File: config.mk
export PLATFORM = asap7
export DESIGN_NAME = clb_cfg_tx
export DESIGN_NICKNAME = d
export VERILOG_FILES = /design/src/rtl/clb_cfg_pkg.sv /design/src/rtl/clb_cfg_tx.sv
export SDC_FILE = /design/constraint.sdc
export NUM_CORES = 1
export LEC_CHECK = 0
export ABC_AREA = 1
export BUFFER_PORTS_ARGS = -buffer_cell BUFx2_ASAP7_75t_R
export CAP_MARGIN = 20
export CORE_MARGIN = 1
export CORE_UTILIZATION = 45
export CORNER = WC
export DETAILED_ROUTE_END_ITERATION = 7
export GPL_TIMING_DRIVEN = 1
export PLACE_DENSITY = 0.65
export SLEW_MARGIN = 20
export SYNTH_ARGS = -nofsm -noshare
export SYNTH_HDL_FRONTEND = slang
export SYNTH_SLANG_ARGS = --single-unit
File: constraint.sdc
# times in ps, capacitances in fF
create_clock -name clk -period 1147 [get_ports clk]
set_clock_uncertainty 20 [all_clocks]
set_input_delay 57.35 -clock clk [delete_from_list [all_inputs] [get_ports clk]]
set_output_delay 57.35 -clock clk [all_outputs]
set_load 0.5 [all_outputs]
File: src/rtl/clb_cfg_pkg.sv
// clb_cfg_pkg: definitions shared by the CLB configuration transmitter and
// the CLB that consumes its bitstream.
//   - field widths of the per-input type/index records
//   - t_input_type: encoding of a LUT input source
//   - t_tx_state:   transmitter frame states
//   - frame_len():  number of cycles cfg stays high for one frame
// Optional build macro: CLB_CFG_TX_PARITY_EN (adds one even-parity bit per frame).
package clb_cfg_pkg;

  localparam int BIT_STREAM_SIGNAL_TYPE_W     = 2;
  localparam int BIT_STREAM_SIGNAL_IDX_LENGTH = 8;

  typedef enum logic [1:0] {
    IT_NEIGHBOUR = 2'd0,
    IT_IO        = 2'd1,
    IT_FEEDBACK  = 2'd2
  } t_input_type;

  typedef enum logic [2:0] {
    ST_IDLE,
    ST_LEAD,
    ST_TYPE,
    ST_INDEX,
    ST_PAD,
    ST_TT,
    ST_PARITY,
    ST_DONE
  } t_tx_state;

  // Lead bit + (type + index + pad) per input + truth table [+ parity].
  function automatic int frame_len(input int lut_width);
    int f;
    f = 1 + (BIT_STREAM_SIGNAL_TYPE_W + BIT_STREAM_SIGNAL_IDX_LENGTH + 1) * lut_width
          + (1 << lut_width);
`ifdef CLB_CFG_TX_PARITY_EN
    f = f + 1;
`endif
    return f;
  endfunction

endpackage

File: src/rtl/clb_cfg_tx.sv
// clb_cfg_tx: serial configuration transmitter for one CLB.
// Accepts a complete CLB configuration in parallel (valid/ready), then emits it
// one bit per cycle: LEAD zero, per input {type MSB-first, index LSB-first, pad
// zero}, truth table bit 0 first, optional parity, then a DONE cycle.
// Ports:
//   clk, rst            clock, synchronous active-high reset
//   load_valid/ready    parallel load handshake (ready only in IDLE)
//   load_types          2 bits per LUT input, input i at [2i+1:2i]
//   load_indices        8 bits per LUT input, input i at [8i+7:8i]
//   load_truth_table    LUT_DEPTH bits, bit k = output for input vector k
//   cfg, cfg_clb_data   frame strobe and serial data to the CLB
//   busy, done, err     frame active, end-of-frame pulse, rejected-load pulse
// Optional build macro: CLB_CFG_TX_PARITY_EN (PARITY state after TT).
module clb_cfg_tx #(
  parameter  int LUT_WIDTH = 4,
  localparam int LUT_DEPTH = 1 << LUT_WIDTH
) (
  input  logic                   clk,
  input  logic                   rst,
  input  logic                   load_valid,
  output logic                   load_ready,
  input  logic [2*LUT_WIDTH-1:0] load_types,
  input  logic [8*LUT_WIDTH-1:0] load_indices,
  input  logic [LUT_DEPTH-1:0]   load_truth_table,
  output logic                   cfg,
  output logic                   cfg_clb_data,
  output logic                   busy,
  output logic                   done,
  output logic                   err
);
  import clb_cfg_pkg::*;

  localparam int TW    = BIT_STREAM_SIGNAL_TYPE_W;
  localparam int IW    = BIT_STREAM_SIGNAL_IDX_LENGTH;
  localparam int BIT_W = $clog2((LUT_DEPTH > IW) ? LUT_DEPTH : IW);
  localparam int IN_W  = (LUT_WIDTH > 1) ? $clog2(LUT_WIDTH) : 1;

  localparam logic [BIT_W-1:0] TYPE_LAST  = BIT_W'(TW - 1);
  localparam logic [BIT_W-1:0] INDEX_LAST = BIT_W'(IW - 1);
  localparam logic [BIT_W-1:0] TT_LAST    = BIT_W'(LUT_DEPTH - 1);
  localparam logic [IN_W-1:0]  IN_LAST    = IN_W'(LUT_WIDTH - 1);

  t_tx_state                state_q, state_d;
  logic [BIT_W-1:0]         bit_q, bit_d;
  logic [IN_W-1:0]          in_q, in_d;
  logic [TW*LUT_WIDTH-1:0]  types_q, types_d;
  logic [IW*LUT_WIDTH-1:0]  idx_q, idx_d;
  logic [LUT_DEPTH-1:0]     tt_q, tt_d;
  logic                     cfg_q, cfg_d;
  logic                     data_q, data_d;
  logic                     busy_q, busy_d;
  logic                     done_q, done_d;
  logic                     err_q, err_d;
`ifdef CLB_CFG_TX_PARITY_EN
  logic                     parity_q, parity_d;
`endif

  logic [LUT_WIDTH-1:0]     type_bad;
  logic [TW-1:0]            cur_type;
  logic [IW-1:0]            cur_idx;

  // Type code 2'b11 is unassigned; a load containing it is rejected whole.
  genvar gi;
  generate
    for (gi = 0; gi < LUT_WIDTH; gi++) begin : g_type_chk
      assign type_bad[gi] = (load_types[TW*gi +: TW] == {TW{1'b1}});
    end
  endgenerate

  always_comb begin
    state_d = state_q;
    bit_d   = bit_q;
    in_d    = in_q;
    types_d = types_q;
    idx_d   = idx_q;
    tt_d    = tt_q;
    err_d   = 1'b0;
`ifdef CLB_CFG_TX_PARITY_EN
    parity_d = parity_q;
`endif

    case (state_q)
      ST_IDLE: begin
        if (load_valid) begin
          if (|type_bad) begin
            err_d = 1'b1;
          end else begin
            types_d = load_types;
            idx_d   = load_indices;
            tt_d    = load_truth_table;
            bit_d   = '0;
            in_d    = '0;
            state_d = ST_LEAD;
`ifdef CLB_CFG_TX_PARITY_EN
            parity_d = 1'b0;
`endif
          end
        end
      end
      ST_LEAD: begin
        bit_d   = '0;
        in_d    = '0;
        state_d = ST_TYPE;
      end
      ST_TYPE: begin
        if (bit_q == TYPE_LAST) begin
          bit_d   = '0;
          state_d = ST_INDEX;
        end else begin
          bit_d = bit_q + BIT_W'(1);
        end
      end
      ST_INDEX: begin
        if (bit_q == INDEX_LAST) begin
          bit_d   = '0;
          state_d = ST_PAD;
        end else begin
          bit_d = bit_q + BIT_W'(1);
        end
      end
      ST_PAD: begin
        bit_d = '0;
        if (in_q == IN_LAST) begin
          in_d    = '0;
          state_d = ST_TT;
        end else begin
          in_d    = in_q + IN_W'(1);
          state_d = ST_TYPE;
        end
      end
      ST_TT: begin
        if (bit_q == TT_LAST) begin
          bit_d = '0;
`ifdef CLB_CFG_TX_PARITY_EN
          state_d = ST_PARITY;
`else
          state_d = ST_DONE;
`endif
        end else begin
          bit_d = bit_q + BIT_W'(1);
        end
      end
`ifdef CLB_CFG_TX_PARITY_EN
      ST_PARITY: begin
        state_d = ST_DONE;
      end
`endif
      ST_DONE: begin
        bit_d   = '0;
        in_d    = '0;
        state_d = ST_IDLE;
      end
      default: state_d = ST_IDLE;
    endcase

    // Outputs are registered, so the bit for the state being entered is
    // computed here; captured fields are already in place by the first TYPE.
    cur_type = types_q[TW*int'(in_d) +: TW];
    cur_idx  = idx_q[IW*int'(in_d) +: IW];
    data_d   = 1'b0;
    case (state_d)
      ST_TYPE:  data_d = cur_type[~bit_d[0]];
      ST_INDEX: data_d = (cur_type == IT_FEEDBACK) ? 1'b0 : cur_idx[bit_d[$clog2(IW)-1:0]];
      ST_TT:    data_d = tt_q[bit_d];
`ifdef CLB_CFG_TX_PARITY_EN
      ST_PARITY: data_d = parity_q;
`endif
      default:  data_d = 1'b0;
    endcase

    busy_d = (state_d != ST_IDLE) && (state_d != ST_DONE);
    cfg_d  = busy_d;
    done_d = (state_d == ST_DONE);
`ifdef CLB_CFG_TX_PARITY_EN
    // LEAD/PAD contribute zeros, so folding every emitted bit is harmless.
    parity_d = parity_d ^ data_d;
`endif
  end

  always_ff @(posedge clk) begin
    if (rst) begin
      state_q <= ST_IDLE;
      bit_q   <= '0;
      in_q    <= '0;
      types_q <= '0;
      idx_q   <= '0;
      tt_q    <= '0;
      cfg_q   <= 1'b0;
      data_q  <= 1'b0;
      busy_q  <= 1'b0;
      done_q  <= 1'b0;
      err_q   <= 1'b0;
`ifdef CLB_CFG_TX_PARITY_EN
      parity_q <= 1'b0;
`endif
    end else begin
      state_q <= state_d;
      bit_q   <= bit_d;
      in_q    <= in_d;
      types_q <= types_d;
      idx_q   <= idx_d;
      tt_q    <= tt_d;
      cfg_q   <= cfg_d;
      data_q  <= data_d;
      busy_q  <= busy_d;
      done_q  <= done_d;
      err_q   <= err_d;
`ifdef CLB_CFG_TX_PARITY_EN
      parity_q <= parity_d;
`endif
    end
  end

  assign load_ready   = (state_q == ST_IDLE);
  assign cfg          = cfg_q;
  assign cfg_clb_data = data_q;
  assign busy         = busy_q;
  assign done         = done_q;
  assign err          = err_q;

endmodule

File: asap7_excerpts/config.mk
# Some lines of asap7/config.mk
# The design's config.mk overrides what is set with ?=.
export DONT_USE_CELLS          = *x1p*_ASAP7* *xp*_ASAP7*
export DONT_USE_CELLS          += SDF* ICG*
export MIN_ROUTING_LAYER       ?= M2
export MIN_CLK_ROUTING_LAYER   ?= M4
export MAX_ROUTING_LAYER       ?= M7
File: asap7_excerpts/tech.lef
# Some lines of asap7/lef/asap7_tech_1x_201209.lef
LAYER M2
  TYPE ROUTING ;
  DIRECTION HORIZONTAL ;
  WIDTH 0.018 ;
  PITCH 0.045 0.036 ;
END M2
LAYER M3
  TYPE ROUTING ;
  DIRECTION VERTICAL ;
  PITCH 0.036 ;
  WIDTH 0.018 ;
END M3
LAYER M4
  TYPE ROUTING ;
  DIRECTION HORIZONTAL ;
  PITCH 0.048 ;
  WIDTH 0.024 ;
END M4
LAYER M5
  TYPE ROUTING ;
  DIRECTION VERTICAL ;
  PITCH 0.048 ;
  WIDTH 0.024 ;
END M5
LAYER M6
  TYPE ROUTING ;
  DIRECTION HORIZONTAL ;
  PITCH 0.064 ;
  WIDTH 0.032 ;
END M6
LAYER M7
  TYPE ROUTING ;
  DIRECTION VERTICAL ;
  PITCH 0.064 ;
  WIDTH 0.032 ;
  TYPE ROUTING ;
  DIRECTION VERTICAL ;
END M7
# Some lines of asap7/lef/asap7sc7p5t_28_R_1x_220121a.lef
SITE asap7sc7p5t
  CLASS CORE ;
  SIZE 0.054 BY 0.270 ;
END asap7sc7p5t
File: asap7_excerpts/setRC.tcl
# Some lines of asap7/setRC.tcl
# kohm/um and fF/um, for estimates until the routed wires are extracted.
set_layer_rc -layer M2 -resistance 4.62311E-02 -capacitance 1.84542E-01
set_layer_rc -layer M3 -resistance 3.63251E-02 -capacitance 1.53955E-01
set_layer_rc -layer M4 -resistance 2.03083E-02 -capacitance 1.89434E-01
set_layer_rc -layer M5 -resistance 1.93005E-02 -capacitance 1.71593E-01
set_layer_rc -layer M6 -resistance 1.18619E-02 -capacitance 1.76146E-01
set_layer_rc -layer M7 -resistance 1.25311E-02 -capacitance 1.47030E-01
set_wire_rc -signal -resistance 3.23151E-02 -capacitance 1.73323E-01
set_wire_rc -clock -resistance 5.13971E-02 -capacitance 1.44549E-01
File: asap7_excerpts/cells.lib
/* An excerpt, not the whole library; the values are those that the flow read. Cells: for some kinds
   of gate, the type with the most total area after synthesis. Some cells of the worst setup path
   after synthesis are included. Some of that path's arcs have their delay table, with only the
   index points near the path's slews and loads. Of an arc's conditions, only those that set its
   delay on the path are kept. Further tables are examples, with their first few index points only.
   Units and nominal conditions, the same in each file, are given once. Everything else is left out.
   */
/* asap7/lib/NLDM/asap7sc7p5t_AO_RVT_SS_nldm_211120.lib.gz */
library (asap7sc7p5t_AO_RVT_SS_nldm_211120) {
  delay_model : table_lookup;
  capacitive_load_unit (1,ff);
  leakage_power_unit : "1pW";
  time_unit : "1ps";
  voltage_unit : "1V";
  input_threshold_pct_fall : 50;
  input_threshold_pct_rise : 50;
  nom_temperature : 100;
  nom_voltage : 0.63;
  output_threshold_pct_fall : 50;
  output_threshold_pct_rise : 50;
  slew_lower_threshold_pct_fall : 10;
  slew_lower_threshold_pct_rise : 10;
  slew_upper_threshold_pct_fall : 90;
  slew_upper_threshold_pct_rise : 90;
  operating_conditions (PVT_0P63V_100C) {
    process : 1;
    temperature : 100;
    voltage : 0.63;
  }
  lu_table_template (delay_template_7x7_x1) {
    variable_1 : input_net_transition;
    variable_2 : total_output_net_capacitance;
  }
  cell (AOI21x1_ASAP7_75t_R) {
    area : 0.11664;
    leakage_power () {
      value : 1808.77;
    }
    pin (Y) {
      direction : output;
      function : "(!A1 * !B) + (!A2 * !B)";
      max_capacitance : 23.04;
      timing () {
        related_pin : "A2";
        timing_sense : negative_unate;
        timing_type : combinational;
        cell_rise (delay_template_7x7_x1) {
          index_1 ("10, 20, 40");
          index_2 ("0.36, 0.72, 1.44, 2.88");
          values ( \
            "13.9075, 16.2542, 20.8773, 30.0598", \
            "16.424, 18.8221, 23.4439, 32.6812", \
            "19.9613, 22.8421, 28.1972, 37.7186" \
          );
        }
      }
    }
    pin (A1) {
      direction : input;
      capacitance : 1.02945;
    }
    pin (A2) {
      direction : input;
      capacitance : 0.885352;
    }
    pin (B) {
      direction : input;
      capacitance : 1.06635;
    }
  }
}
/* asap7/lib/NLDM/asap7sc7p5t_INVBUF_RVT_SS_nldm_220122.lib.gz */
library (asap7sc7p5t_INVBUF_RVT_SS_nldm_211120) {
  lu_table_template (delay_template_7x7_x1) {
    variable_1 : input_net_transition;
    variable_2 : total_output_net_capacitance;
  }
  cell (BUFx6f_ASAP7_75t_R) {
    area : 0.1458;
    pin (Y) {
      direction : output;
      function : "A";
      max_capacitance : 184.32;
      timing () {
        related_pin : "A";
        timing_sense : positive_unate;
        timing_type : combinational;
        cell_fall (delay_template_7x7_x1) {
          index_1 ("20, 40");
          index_2 ("5.76, 11.52, 23.04");
          values ( \
            "32.1925, 37.8381, 47.8333", \
            "39.0962, 44.7122, 54.6717" \
          );
        }
      }
    }
    pin (A) {
      direction : input;
      capacitance : 1.11924;
    }
  }
}
/* asap7/lib/NLDM/asap7sc7p5t_OA_RVT_SS_nldm_211120.lib.gz */
library (asap7sc7p5t_OA_RVT_SS_nldm_211120) {
  lu_table_template (delay_template_7x7_x1) {
    variable_1 : input_net_transition;
    variable_2 : total_output_net_capacitance;
  }
  cell (OA21x2_ASAP7_75t_R) {
    area : 0.10206;
    leakage_power () {
      value : 2495.68;
    }
    pin (Y) {
      direction : output;
      function : "(A1 * B) + (A2 * B)";
      max_capacitance : 92.16;
      timing () {
        related_pin : "B";
        timing_sense : positive_unate;
        timing_type : combinational;
        when : "(A1 * !A2)";
        cell_rise (delay_template_7x7_x1) {
          index_1 ("10, 20, 40");
          index_2 ("1.44, 2.88, 5.76");
          values ( \
            "32.7354, 38.5181, 48.6489", \
            "35.238, 41.0318, 51.1656", \
            "40.1875, 45.9779, 56.11" \
          );
        }
      }
    }
    pin (A1) {
      direction : input;
      capacitance : 0.513005;
    }
    pin (A2) {
      direction : input;
      capacitance : 0.542924;
    }
    pin (B) {
      direction : input;
      capacitance : 0.531608;
    }
  }
}
/* asap7/lib/NLDM/asap7sc7p5t_SEQ_RVT_SS_nldm_220123.lib */
library (asap7sc7p5t_SEQ_RVT_SS_nldm_220123) {
  lu_table_template (delay_template_7x7) {
    variable_1 : input_net_transition;
    variable_2 : total_output_net_capacitance;
  }
  power_lut_template (passive_power_template_7x1) {
    variable_1 : input_transition_time;
  }
  cell (DFFHQNx1_ASAP7_75t_R) {
    area : 0.2916;
    leakage_power () {
      value : 3148.24;
    }
    pin (QN) {
      direction : output;
      function : "IQN";
      max_capacitance : 46.08;
      timing () {
        related_pin : "CLK";
        timing_sense : non_unate;
        timing_type : rising_edge;
        cell_fall (delay_template_7x7) {
          index_1 ("5, 10, 20");
          index_2 ("0.72, 1.44");
          values ( \
            "68.9433, 77.2515", \
            "70.7562, 79.0601", \
            "74.375, 82.6789" \
          );
        }
      }
    }
    pin (CLK) {
      direction : input;
      capacitance : 0.446638;
      internal_power () {
        when : "(!D * !QN)";
        fall_power (passive_power_template_7x1) {
          index_1 ("5, 10");
          values ( \
            "0.451302, 0.449199" \
          );
        }
      }
    }
    pin (D) {
      direction : input;
      capacitance : 0.524726;
    }
    ff (IQN,IQNN) {
      clocked_on : "CLK";
      next_state : "!D";
    }
  }
}
/* asap7/lib/NLDM/asap7sc7p5t_SIMPLE_RVT_SS_nldm_211120.lib.gz */
library (asap7sc7p5t_SIMPLE_RVT_SS_nldm_211120) {
  lu_table_template (delay_template_7x7_x1) {
    variable_1 : input_net_transition;
    variable_2 : total_output_net_capacitance;
  }
  cell (AND2x2_ASAP7_75t_R) {
    area : 0.08748;
    pin (Y) {
      direction : output;
      function : "(A * B)";
      max_capacitance : 92.16;
      timing () {
        related_pin : "B";
        timing_sense : positive_unate;
        timing_type : combinational;
        cell_rise (delay_template_7x7_x1) {
          index_1 ("20, 40");
          index_2 ("1.44, 2.88, 5.76");
          values ( \
            "32.8624, 38.5289, 48.544", \
            "39.1545, 44.7979, 54.791" \
          );
        }
      }
    }
    pin (A) {
      direction : input;
      capacitance : 0.447496;
    }
    pin (B) {
      direction : input;
      capacitance : 0.490388;
    }
  }
  cell (NAND2x1_ASAP7_75t_R) {
    area : 0.08748;
    pin (Y) {
      direction : output;
      function : "(!A) + (!B)";
      max_capacitance : 46.08;
      timing () {
        related_pin : "B";
        timing_sense : negative_unate;
        timing_type : combinational;
        cell_rise (delay_template_7x7_x1) {
          index_1 ("20, 40");
          index_2 ("0.72, 1.44, 2.88");
          values ( \
            "17.548, 22.3197, 31.8669", \
            "23.1055, 29.3877, 39.2225" \
          );
        }
      }
    }
    pin (A) {
      direction : input;
      capacitance : 0.924899;
    }
    pin (B) {
      direction : input;
      capacitance : 0.924444;
    }
  }
  cell (NOR2x1_ASAP7_75t_R) {
    area : 0.08748;
    leakage_power () {
      value : 1352.53;
    }
    pin (Y) {
      direction : output;
      function : "(!A * !B)";
      max_capacitance : 46.08;
      timing () {
        related_pin : "B";
        timing_sense : negative_unate;
        timing_type : combinational;
        cell_fall (delay_template_7x7_x1) {
          index_1 ("10, 20, 40");
          index_2 ("0.72, 1.44, 2.88, 5.76, 11.52");
          values ( \
            "11.8605, 15.5936, 22.746, 36.7519, 64.6009", \
            "15.4593, 19.281, 26.4083, 40.5106, 68.3756", \
            "20.5977, 25.8017, 33.9297, 48.0459, 75.9674" \
          );
        }
      }
    }
    pin (A) {
      direction : input;
      capacitance : 0.940205;
    }
    pin (B) {
      direction : input;
      capacitance : 0.955654;
    }
  }
}
### Cells and area after synthesis, for the excerpt's cell types

Cells by type:

| cell | number | area of all instances (µm²) |
|---|---|---|
| DFFHQNx1 | 69 | 20.120 |
| AOI21x1 | 82 | 9.564 |
| OA21x2 | 78 | 7.961 |
| NOR2x1 | 35 | 3.062 |
| NAND2x1 | 33 | 2.887 |
| AND2x2 | 14 | 1.225 |
| BUFx6f | 4 | 0.583 |
| other types (20) | 141 | 12.320 |
| total | 456 | 57.722 |

### Cell delays on the worst setup path before layout

Ideal clock, no wire load.

| launch | value |
|---|---|
| path kind | reg-to-reg |
| clock arrival at the launching flip-flop | 0.0 ps |

Arc by arc:

| cell | pins | edges | slew at the input (ps) | load capacitance (fF) | cell delay (ps) | arrival at the output (ps) |
|---|---|---|---|---|---|---|
| DFFHQNx1 | CLK -> QN | rise -> fall | 0.0 | 1.12 | 71.7 | 71.7 |
| BUFx6f | A -> Y | fall -> fall | 35.8 | 6.58 | 38.5 | 110.2 |
| INVx2 | A -> Y | fall -> rise | 18.8 | 2.39 | 17.3 | 127.5 |
| NOR2x1 | B -> Y | rise -> fall | 21.5 | 2.89 | 27.0 | 154.5 |
| OAI21x1 | A1 -> Y | fall -> rise | 45.9 | 2.52 | 39.0 | 193.5 |
| NAND2x1 | B -> Y | rise -> fall | 53.1 | 1.90 | 27.7 | 221.2 |
| AOI21x1 | A2 -> Y | fall -> rise | 31.8 | 2.34 | 32.1 | 253.3 |
| INVx1 | A -> Y | rise -> fall | 47.7 | 0.92 | 20.9 | 274.2 |
| NAND2x1 | B -> Y | fall -> rise | 21.4 | 1.93 | 26.1 | 300.3 |
| BUFx6f | A -> Y | rise -> rise | 39.2 | 10.68 | 41.9 | 342.2 |
| OA21x2 | B -> Y | rise -> rise | 31.7 | 0.96 | 36.2 | 378.4 |
| NOR2x1 | B -> Y | rise -> fall | 16.1 | 1.43 | 17.8 | 396.2 |
| AOI21x1 | A2 -> Y | fall -> rise | 27.2 | 0.49 | 18.6 | 414.8 |
| AND2x2 | B -> Y | rise -> rise | 21.5 | 1.07 | 31.9 | 446.6 |
| AOI21x1 | B -> Y | rise -> fall | 16.0 | 0.88 | 13.5 | 460.2 |
| AOI21x1 | A2 -> Y | fall -> rise | 22.4 | 0.52 | 18.0 | 478.1 |

| at the end point | value |
|---|---|
| data arrival time | 478.1 ps |
| required time | 1,097.0 ps |
| setup slack | 618.9 ps |

==> results.cfg <==
[sta]
max_freq_mhz = 1310
slew_viol_final = 0
finalCriticalPeriod_ps = 766
final_hold_viol_count = 0
hold_slack_ps = 6.23
fin_crit_sh = 0.667
relSlewSlack = 0.322
setup_viol_count_final = 0
worst_slew_pin_slew_ps = 217
finalSetupTns_ps = 0
rsz0062_at_grt = false

[clocking]
cts.reportedPaths.clkPinSlew_ps = 33
cts_tree = done
numCtsBuffers = 9
numClockSinks = 69
cts.path.max_buffers = 2
postCtsSetupRepairBufs = 0
insertion_delay_ps = 92
htreeDepth = 3
clockRootBuffer = BUFx4
cts.repair.resized = 0

[critical_path]
crit_slowest_cell = DFFHQNx1
arrival_ps = 832
endpoint_kind = flip-flop
r2r_slack_ps = 381
crit_chain = INVx2 > NOR2x1 > AO21x1 > OAI21x1 > BUFx2 > AND2x2 > OAI21x1 > AOI21x1 > OAI21x1 > AOI21x1 > OAI21x1 > AOI21x1
crit_path_start_kind = flip-flop
slowest_delay_ps = 129
reg2reg_depth = 12
worstPathMaxFanout = 20
timing.critical_path.buf_inv = 2
reg2reg_from = state_q[1]$_SDFF_PP0_
critPathTopFamily = compound AO/OA/AOI/OAI gates
path_depth = 12
worstPathRequired_ps = 1213
worst-setup-path-type = reg -> reg
reg2reg_to = cfg_clb_data$_SDFF_PP0_
cp-startpoint = state_q[1]$_SDFF_PP0_
crit_top_cell = OAI21x1
crit_path_end = cfg_clb_data$_SDFF_PP0_

[global_route]
grt_pass1_vias = 3956
grt_usage = 0.0783
grt_max_degree = 65
grt_first_pass_wirelength_um = 1780
gr-total-overflow = 0

[drt]
drtPass1Iterations = 2
drc_errors = 0
vias = 4324
wirelength_um = 1120
dr_wl_m3_um = 505
drt_iter0_markers = 59
wl_m4_um = 68
wl_per_cell_um = 1.62
vias_per_cell = 6.23
ant_nets = 0
wl_m2_um = 493

[yosys]
synth_area_per_cell_um2 = 0.127
synth_compound_area_frac = 0.402
yosys.area_share.adder = 0
netlist_area_um2 = 57.7
async_reset_ff_frac = 0
synthFlopType = DFFHQNx1
synth_comb_area_leader = compound AO/OA/AOI/OAI gates
synth_simple_gate_area_frac = 0.166
ys_types = 27
synth-xor-area-share = 0
ys_seq_area_frac = 0.349
synthCells = 456
syn_nets = 515
ys_ff_latch = 69
ys_warn_count = 1

[final_layout]
fillers = 666
antenna_cells = 0
area_delta_synth_final_pct = 25.2
layout-drive-gt1-share = 0.477
seq_area_um2 = 20.1
multiInputGateArea_um2 = 32.8
fin_nets = 666
finish.utilization = 0.578

[placement]
place_congestion = 0.558
port_buffers = 64
dp_hpwl_um = 818

[min_path]
hold_class = in -> reg
hp-start = load_truth_table[14]

[die]
initial_core_util = 0.462
die_y_um = 13.3
rows = 41
core_area_um2 = 125
die-area_um2 = 178
ios = 65
die_x_um = 13.3

[power]
p_leak_uw = 0.915
vdd_drop_max_mv = 1.29
p_per_area_nw_per_um2 = 1970

[run_status]
outcome = finished, final reports clean

[job]
maxCapViolations = 0
==> state kept, by name, indices dropped and copies added, names as in the netlist <==
register      flops
cfg_clb_data      1
bit_q             4
busy              1
state_q           3
err               1
tt_q             16
idx_q            32
types_q           8
in_q              2
done              1
==> cell usage in the layout, fill, tap and decap left out, types with 7 or more instances in the layout <==
| cell type | Yosys | final |
|---|---|---|
| AOI21x1 | 82 | 82 |
| NAND2x1 | 33 | 33 |
| OAI21x1 | 35 | 35 |
| AO21x1 | 7 | 7 |
| NOR2x1 | 35 | 35 |
| INVx1 | 42 | 41 |
| AND2x2 | 14 | 14 |
| OA21x2 | 78 | 78 |
| BUFx2 | 22 | 166 |
| DFFHQNx1 | 69 | 69 |
| BUFx4 | 0 | 9 |
==> cell usage after synthesis (4+ instances only) <==
| library cell | n | share of area |
|---|---|---|
| OA21x2 | 78 | 0.14 |
| AND3x1 | 4 | 0.0061 |
| BUFx2 | 22 | 0.028 |
| OAI21x1 | 35 | 0.071 |
| INVx1 | 42 | 0.032 |
| INVx2 | 4 | 0.0040 |
| BUFx6f | 4 | 0.010 |
| AO21x1 | 7 | 0.011 |
| NOR2x1 | 35 | 0.053 |
| DFFHQNx1 | 69 | 0.35 |
| AOI21x1 | 82 | 0.17 |
| AND2x2 | 14 | 0.021 |
| NAND2x1 | 33 | 0.050 |
==> worst register-to-register path, stage delays in order (launching register included) <==
cell	delay (ps)
DFFHQNx1	129
INVx2	36
NOR2x1	40
AO21x1	122
OAI21x1	115
BUFx2	113
AND2x2	58
OAI21x1	20
AOI21x1	21
OAI21x1	27
AOI21x1	18
OAI21x1	23
AOI21x1	19
==> layer usage <==
layer | GRT usage | share of wire
M2 | 0.183 | 0.44
M3 | 0.141 | 0.45
M4 | 0.0253 | 0.060
M5 | 0.0376 | 0.051
M6 | 0 | 0
M7 | 0 | 0
==> logic make-up after synthesis <==
group,after synthesis
DFF,69
buffers and inverters,77
and+or+nand+nor,102
AOI/OAI and AO/OA,208
==> stage by stage <==
step	total power (uW)	cells	setup slack [ps]	area, um2
global route	146	694	347	72.2
CTS	141	650	378	68.9
global placement	90.9	577	404	62.5
detailed placement	91.1	577	385	62.5
floorplan	86.6	456	619	57.7
finish	142	694	381	72.2
==> where the power goes <==
group	switching (uW)	leakage [uW]	internal (uW)	total (uW)
combinational	13.3	0.690	14.7	28.7
clock	19.4	0.0422	29.5	48.9
sequential	2.95	0.183	61.5	64.7
total	35.6	0.915	106	142
==> how the worst min path moves through the flow <==
stage | slack, ps | cells past startpoint | endpoint
after floorplan | 54 | 1 | idx_q[20]$_SDFFE_PP0P_
after global placement | 80 | 2 | idx_q[17]$_SDFFE_PP0P_
after detailed placement | 80 | 2 | tt_q[2]$_SDFFE_PP0P_
after CTS | 0.4 | 3 | idx_q[11]$_SDFFE_PP0P_
after global routing | -0.3 | 3 | idx_q[20]$_SDFFE_PP0P_
final | 6 | 3 | tt_q[14]$_SDFFE_PP0P_
==> timing repair <==
action,CTS,global route
endpoints found under the hold margin,56,42
hold buffers,57,42
setup endpoints to repair,0,0
==> cell type report <==
| class | instances | share of cell area |
|---|---|---|
| tap | 82 | 0.0331 |
| inverter | 49 | 0.0325 |
| multi-input combinational | 310 | 0.453 |
| sequential | 69 | 0.279 |
| timing repair buffer | 168 | 0.171 |
| clock buffer | 16 | 0.0315 |
Power figures use the tool's default switching activity.
